==> config.mk <==
export PLATFORM = ihp-sg13g2
export DESIGN_NAME = fifo_read_fwft
export DESIGN_NICKNAME = d
export VERILOG_FILES = /design/src/rtl/fifo_read_fwft.sv
export SDC_FILE = /design/constraint.sdc
export NUM_CORES = 1
export LEC_CHECK = 0
export BUFFER_PORTS_ARGS = -buffer_cell sg13g2_buf_2
export CORE_AREA = 18 18 81 84
export CTS_CLUSTER_DIAMETER = 80
export CTS_CLUSTER_SIZE = 4
export DETAILED_ROUTE_END_ITERATION = 8
export DIE_AREA = 0 0 99 102
export PLACE_DENSITY = 0.72
export SYNTH_ARGS = -nofsm -noshare
export SYNTH_HDL_FRONTEND = slang
export SYNTH_SLANG_ARGS = --single-unit
==> constraint.sdc <==
create_clock -name readClkIn -period 0.9 [get_ports readClkIn]
set_clock_uncertainty 0.15 [all_clocks]
set_input_delay 0.18 -clock readClkIn [delete_from_list [all_inputs] [get_ports readClkIn]]
set_output_delay 0.18 -clock readClkIn [all_outputs]
set_load 0.05 [all_outputs]
==> src/rtl/fifo_read_fwft.sv <==
// Read-side FWFT adapter for the async FIFO: pops, captures, and presents a
// valid/ready head word via a 2-deep skid. Option: FWFT_WORD_COUNT_EN.
module fifo_read_fwft #(
    parameter int dataWidth = 8,
    parameter int cntWidth  = 16
) (
    input  logic                 readClkIn,
    input  logic                 readRstIn,
    input  logic                 fifoEmptyIn,
    output logic                 fifoReadEnOut,
    input  logic [dataWidth-1:0] fifoDataIn,
    output logic                 outValid,
    output logic [dataWidth-1:0] outData,
    input  logic                 outReady,
    output logic [1:0]           occupancyOut
`ifdef FWFT_WORD_COUNT_EN
    ,
    output logic [cntWidth-1:0]  wordCountOut
`endif
);

    typedef enum logic [1:0] {
        EMPTY = 2'd0,
        ONE   = 2'd1,
        TWO   = 2'd2
    } state_e;

    state_e               count_q, count_d;
    logic                 pending_q, pending_d;
    logic [dataWidth-1:0] head_q, head_d;
    logic [dataWidth-1:0] skid_q, skid_d;

    logic       drain;
    logic [2:0] cnt_sum;

    assign outValid     = (count_q != EMPTY);
    assign outData      = head_q;
    assign occupancyOut = count_q;
    assign drain        = outValid & outReady;

    // Words held after this edge, counting the one landing now.
    assign cnt_sum = {1'b0, count_q} + {2'b0, pending_q} - {2'b0, drain};

    // outReady reaches the pop request combinationally so a full
    // buffer being drained can still refill every cycle.
    assign fifoReadEnOut = readRstIn & ~fifoEmptyIn & (cnt_sum < 3'd2);
    assign pending_d     = fifoReadEnOut & ~fifoEmptyIn;
    assign count_d       = state_e'(cnt_sum[1:0]);

    always_comb begin
        head_d = head_q;
        skid_d = skid_q;
        unique case (count_q)
            EMPTY: begin
                if (pending_q) head_d = fifoDataIn;
            end
            ONE: begin
                if (pending_q) begin
                    if (drain) head_d = fifoDataIn;
                    else       skid_d = fifoDataIn;
                end
            end
            TWO: begin
                if (drain) begin
                    head_d = skid_q;
                    if (pending_q) skid_d = fifoDataIn;
                end
            end
            default: begin
                head_d = head_q;
            end
        endcase
    end

    always_ff @(posedge readClkIn or negedge readRstIn) begin
        if (!readRstIn) begin
            count_q   <= EMPTY;
            pending_q <= 1'b0;
            head_q    <= '0;
            skid_q    <= '0;
        end else begin
            count_q   <= count_d;
            pending_q <= pending_d;
            head_q    <= head_d;
            skid_q    <= skid_d;
        end
    end

    // A word must never land on a full buffer that is not draining.
    a_no_overflow : assert property (
        @(posedge readClkIn) disable iff (!readRstIn)
        !(pending_q && (count_q == TWO) && !drain)
    );

`ifdef FWFT_WORD_COUNT_EN
    logic [cntWidth-1:0] words_q;

    always_ff @(posedge readClkIn or negedge readRstIn) begin
        if (!readRstIn) words_q <= '0;
        else if (drain) words_q <= words_q + cntWidth'(1);
    end

    assign wordCountOut = words_q;
`else
    logic [cntWidth-1:0] unused_cnt;
    assign unused_cnt = '0;
`endif

endmodule
==> run metrics <==
status finished, violations left; failing checks hold timing, setup timing; worst-skew pair later-pin latency 0.19 ns; Hold Vio Cnt, Final 1; tap cell count 0; Final Max Tran Viols 0; most frequent cells in the layout buf_2 (23), mux2_1 (16), dfrbpq_1 (16), buf_8 (13), buf_1 (9); r2r worst-path depth 6; synthesized cell area 1620 um^2; die width 99 um; Crit path required time 0.57 ns; R2R Setup Slk -0.23 ns; Worst-path clk slew 0.06 ns; Sw Share 25.0%; mux cell area share after synthesis 27.7%; Detailed Place HPWL 2.01 mm; largest net degree at the start of global routing 9; CTS Root Buffer Type buf_2; r2r endpoint outData[6]; DR iter-0 viols 18; Detailed Routing Iterations Pass 1 4; CTS max path bufs 2; compound-gate portion of the synthesized area 3.69%; Post-DRT Antenna Nets 0; LEAKAGE 127 nW; Worst Setup SP pending_q; commonest non-fill, non-tap cell in the layout buf_2; Hold Path Origin fifoEmptyIn; power density over the cells 1320 nW/um^2; fin util 57.2%; DIE HEIGHT 102 um; ant diodes 0; Finish-stage setup viols 21; Yosys cell types 19; total grt overflow 0; number of global-route vias before repair 710; post-DR vias/cell 5.35; hold-critical path endpoint pending_q; sequential share of the synthesized area 57.4%; Switch Pwr 0.759 mW; # rows 17; fin crit share 129%; Logic pwr share 33.8%; Placer Congestion 0.491; Num CTS Buffers 5; largest family of logic cells by synthesized area multiplexers; Synth-to-Final Area Change 41.5%; placed insts 102; Least-Margin Pin Slew 0.131 ns; sequential power share 56.0%; via count 610; Tot GR Track Use 4.11%; Final Non-Filler Cells 114; clock power share 10.2%; final wirelength 2.85 mm; Data arrival, critical path 0.84 ns; max-fanout violation count 0; Fin Hold WS -0.0336 ns; CP Capture Type primary output; worst hold path depth 2; H-tree depth 2; synth warn 1; share of cells above drive strength 1 54.4%; maxcap violations 0; # IOs 24; Setup WS post-layout -0.265 ns; I/O Buffers 23; kind of critical path flip-flop to primary output; Wirelength per Cell 25.0 um; DIE AREA 10100 um^2; DRC viols 0; Syn Nets 78; RSZ-0062 raised after global routing true; mean post-synth cell area 24.6 um^2; fin crit period 1.17 ns; CP Max Fanout 4; hold crit path type input pin to flip-flop; core area 4010 um^2; global-route wire length before repair 4.32 mm; RR Startpoint pending_q; Post-Syn Instances 66; CP Launch Type flip-flop; clk sinks 19; Nets 126; CTS tree done; fillers 215; Max Clk Rate 0.858 GHz; simple-gate share of the synthesized area 6.04%; maximum VDD drop 2430 uV; Slew HR 94.8%; Yosys reg bits 19; Internal 2.28 mW; number of antenna violations at the first check in global routing 0; XOR/XNOR Fraction of Synth Area 0.895%; Initial Utilization 40.5%
[kinds of logic (layout without fill, tap and decap cells)]
logic type | Yosys count | count (layout)
AOI/OAI and AO/OA | 6 | 6
xor gates and xnor gates | 1 | 1
buffers and inverters | 6 | 54
DFF | 19 | 19
muxes | 24 | 24
and+or+nand+nor | 10 | 10
[per-stage QoR]
stage	area, um^2	power (mW)	setup TNS, ns	hold slack, ns	setup slack (ns)
floorplan	1630	2.24	-3.78	0.127	-0.244
global placement	1960	2.48	-2.44	0.156	-0.170
detailed placement	1960	2.50	-2.80	0.159	-0.205
CTS	2160	2.90	-4.11	-0.0448	-0.277
global route	2300	3.16	-5.33	-0.0536	-0.332
finish	2300	3.04	-4.05	-0.0336	-0.265
[final cells by class]
class                   instances  area, um^2  share of cell area [%]
clock buffers                   6        52.6                    2.29
clock inverters                 1        5.44                   0.237
inverters                       3        18.1                   0.791
multi-input cells              41         651                    28.4
flip-flops and latches         19         936                    40.8
repair buffers                 44         631                    27.5
[synthesized netlist by cell type (all sizes together)]
master,n,share of area (%)
dfrbpq,19,57
a21o,1,0.78
o21ai,2,1.1
nand2b,1,0.89
nor2b,3,1.7
nor3,1,0.56
and2,1,0.56
or2,1,0.67
xnor2,1,0.89
nor2,2,1.1
a22oi,1,0.67
inv,3,1.0
a21oi,2,1.1
buf,3,3.2
nand3,1,0.56
mux2,24,28
[state kept, by name, summed over array words and instances (netlist names)]
| signal | flops |
|---|---|
| skid_q | 8 |
| occupancyOut | 2 |
| pending_q | 1 |
| outData | 8 |
[power groups by stage]
stage / Combinational (mW) / Clock, mW / Sequential, mW
final: 1.03 / 0.311 / 1.70
after detailed placement: 0.793 / 0 / 1.70
after CTS: 0.895 / 0.319 / 1.68
after floorplan: 0.315 / 0 / 1.93
after global routing: 1.08 / 0.350 / 1.73
after global placement: 0.785 / 0 / 1.69
[worst max-delay path: stages, from the launching register on]
cell	delay, ns
dfrbpq_2	0.21
o21ai_1	0.12
a21oi_2	0.09
nor3_2	0.11
buf_8	0.12
[worst max path at each step]
stage	slack, ns	cells past startpoint	end
2_1_floorplan	-0.24	6	skid_q[0]
3_3_place_gp	-0.17	6	fifoReadEnOut
3_5_place_dp	-0.21	6	fifoReadEnOut
4_1_cts	-0.28	4	fifoReadEnOut
5_1_grt	-0.33	5	fifoReadEnOut
6_report	-0.27	4	fifoReadEnOut
[layer usage]
layer	wire length (um)	GRT usage [%]	up-vias
Metal1	-	-	344
Metal2	1640	10.2	266
Metal3	1210	6.58	0
Metal4	0	0	0
Metal5	0	0	-
[repair_timing]
action	in CTS	in global routing
hold endpoints to repair	1	1
setup buffers	4	1
pin swaps	4	3
resized for setup	17	20
setup endpoints to repair	21	30
Note: power is estimated with default switching activity, not from simulation.
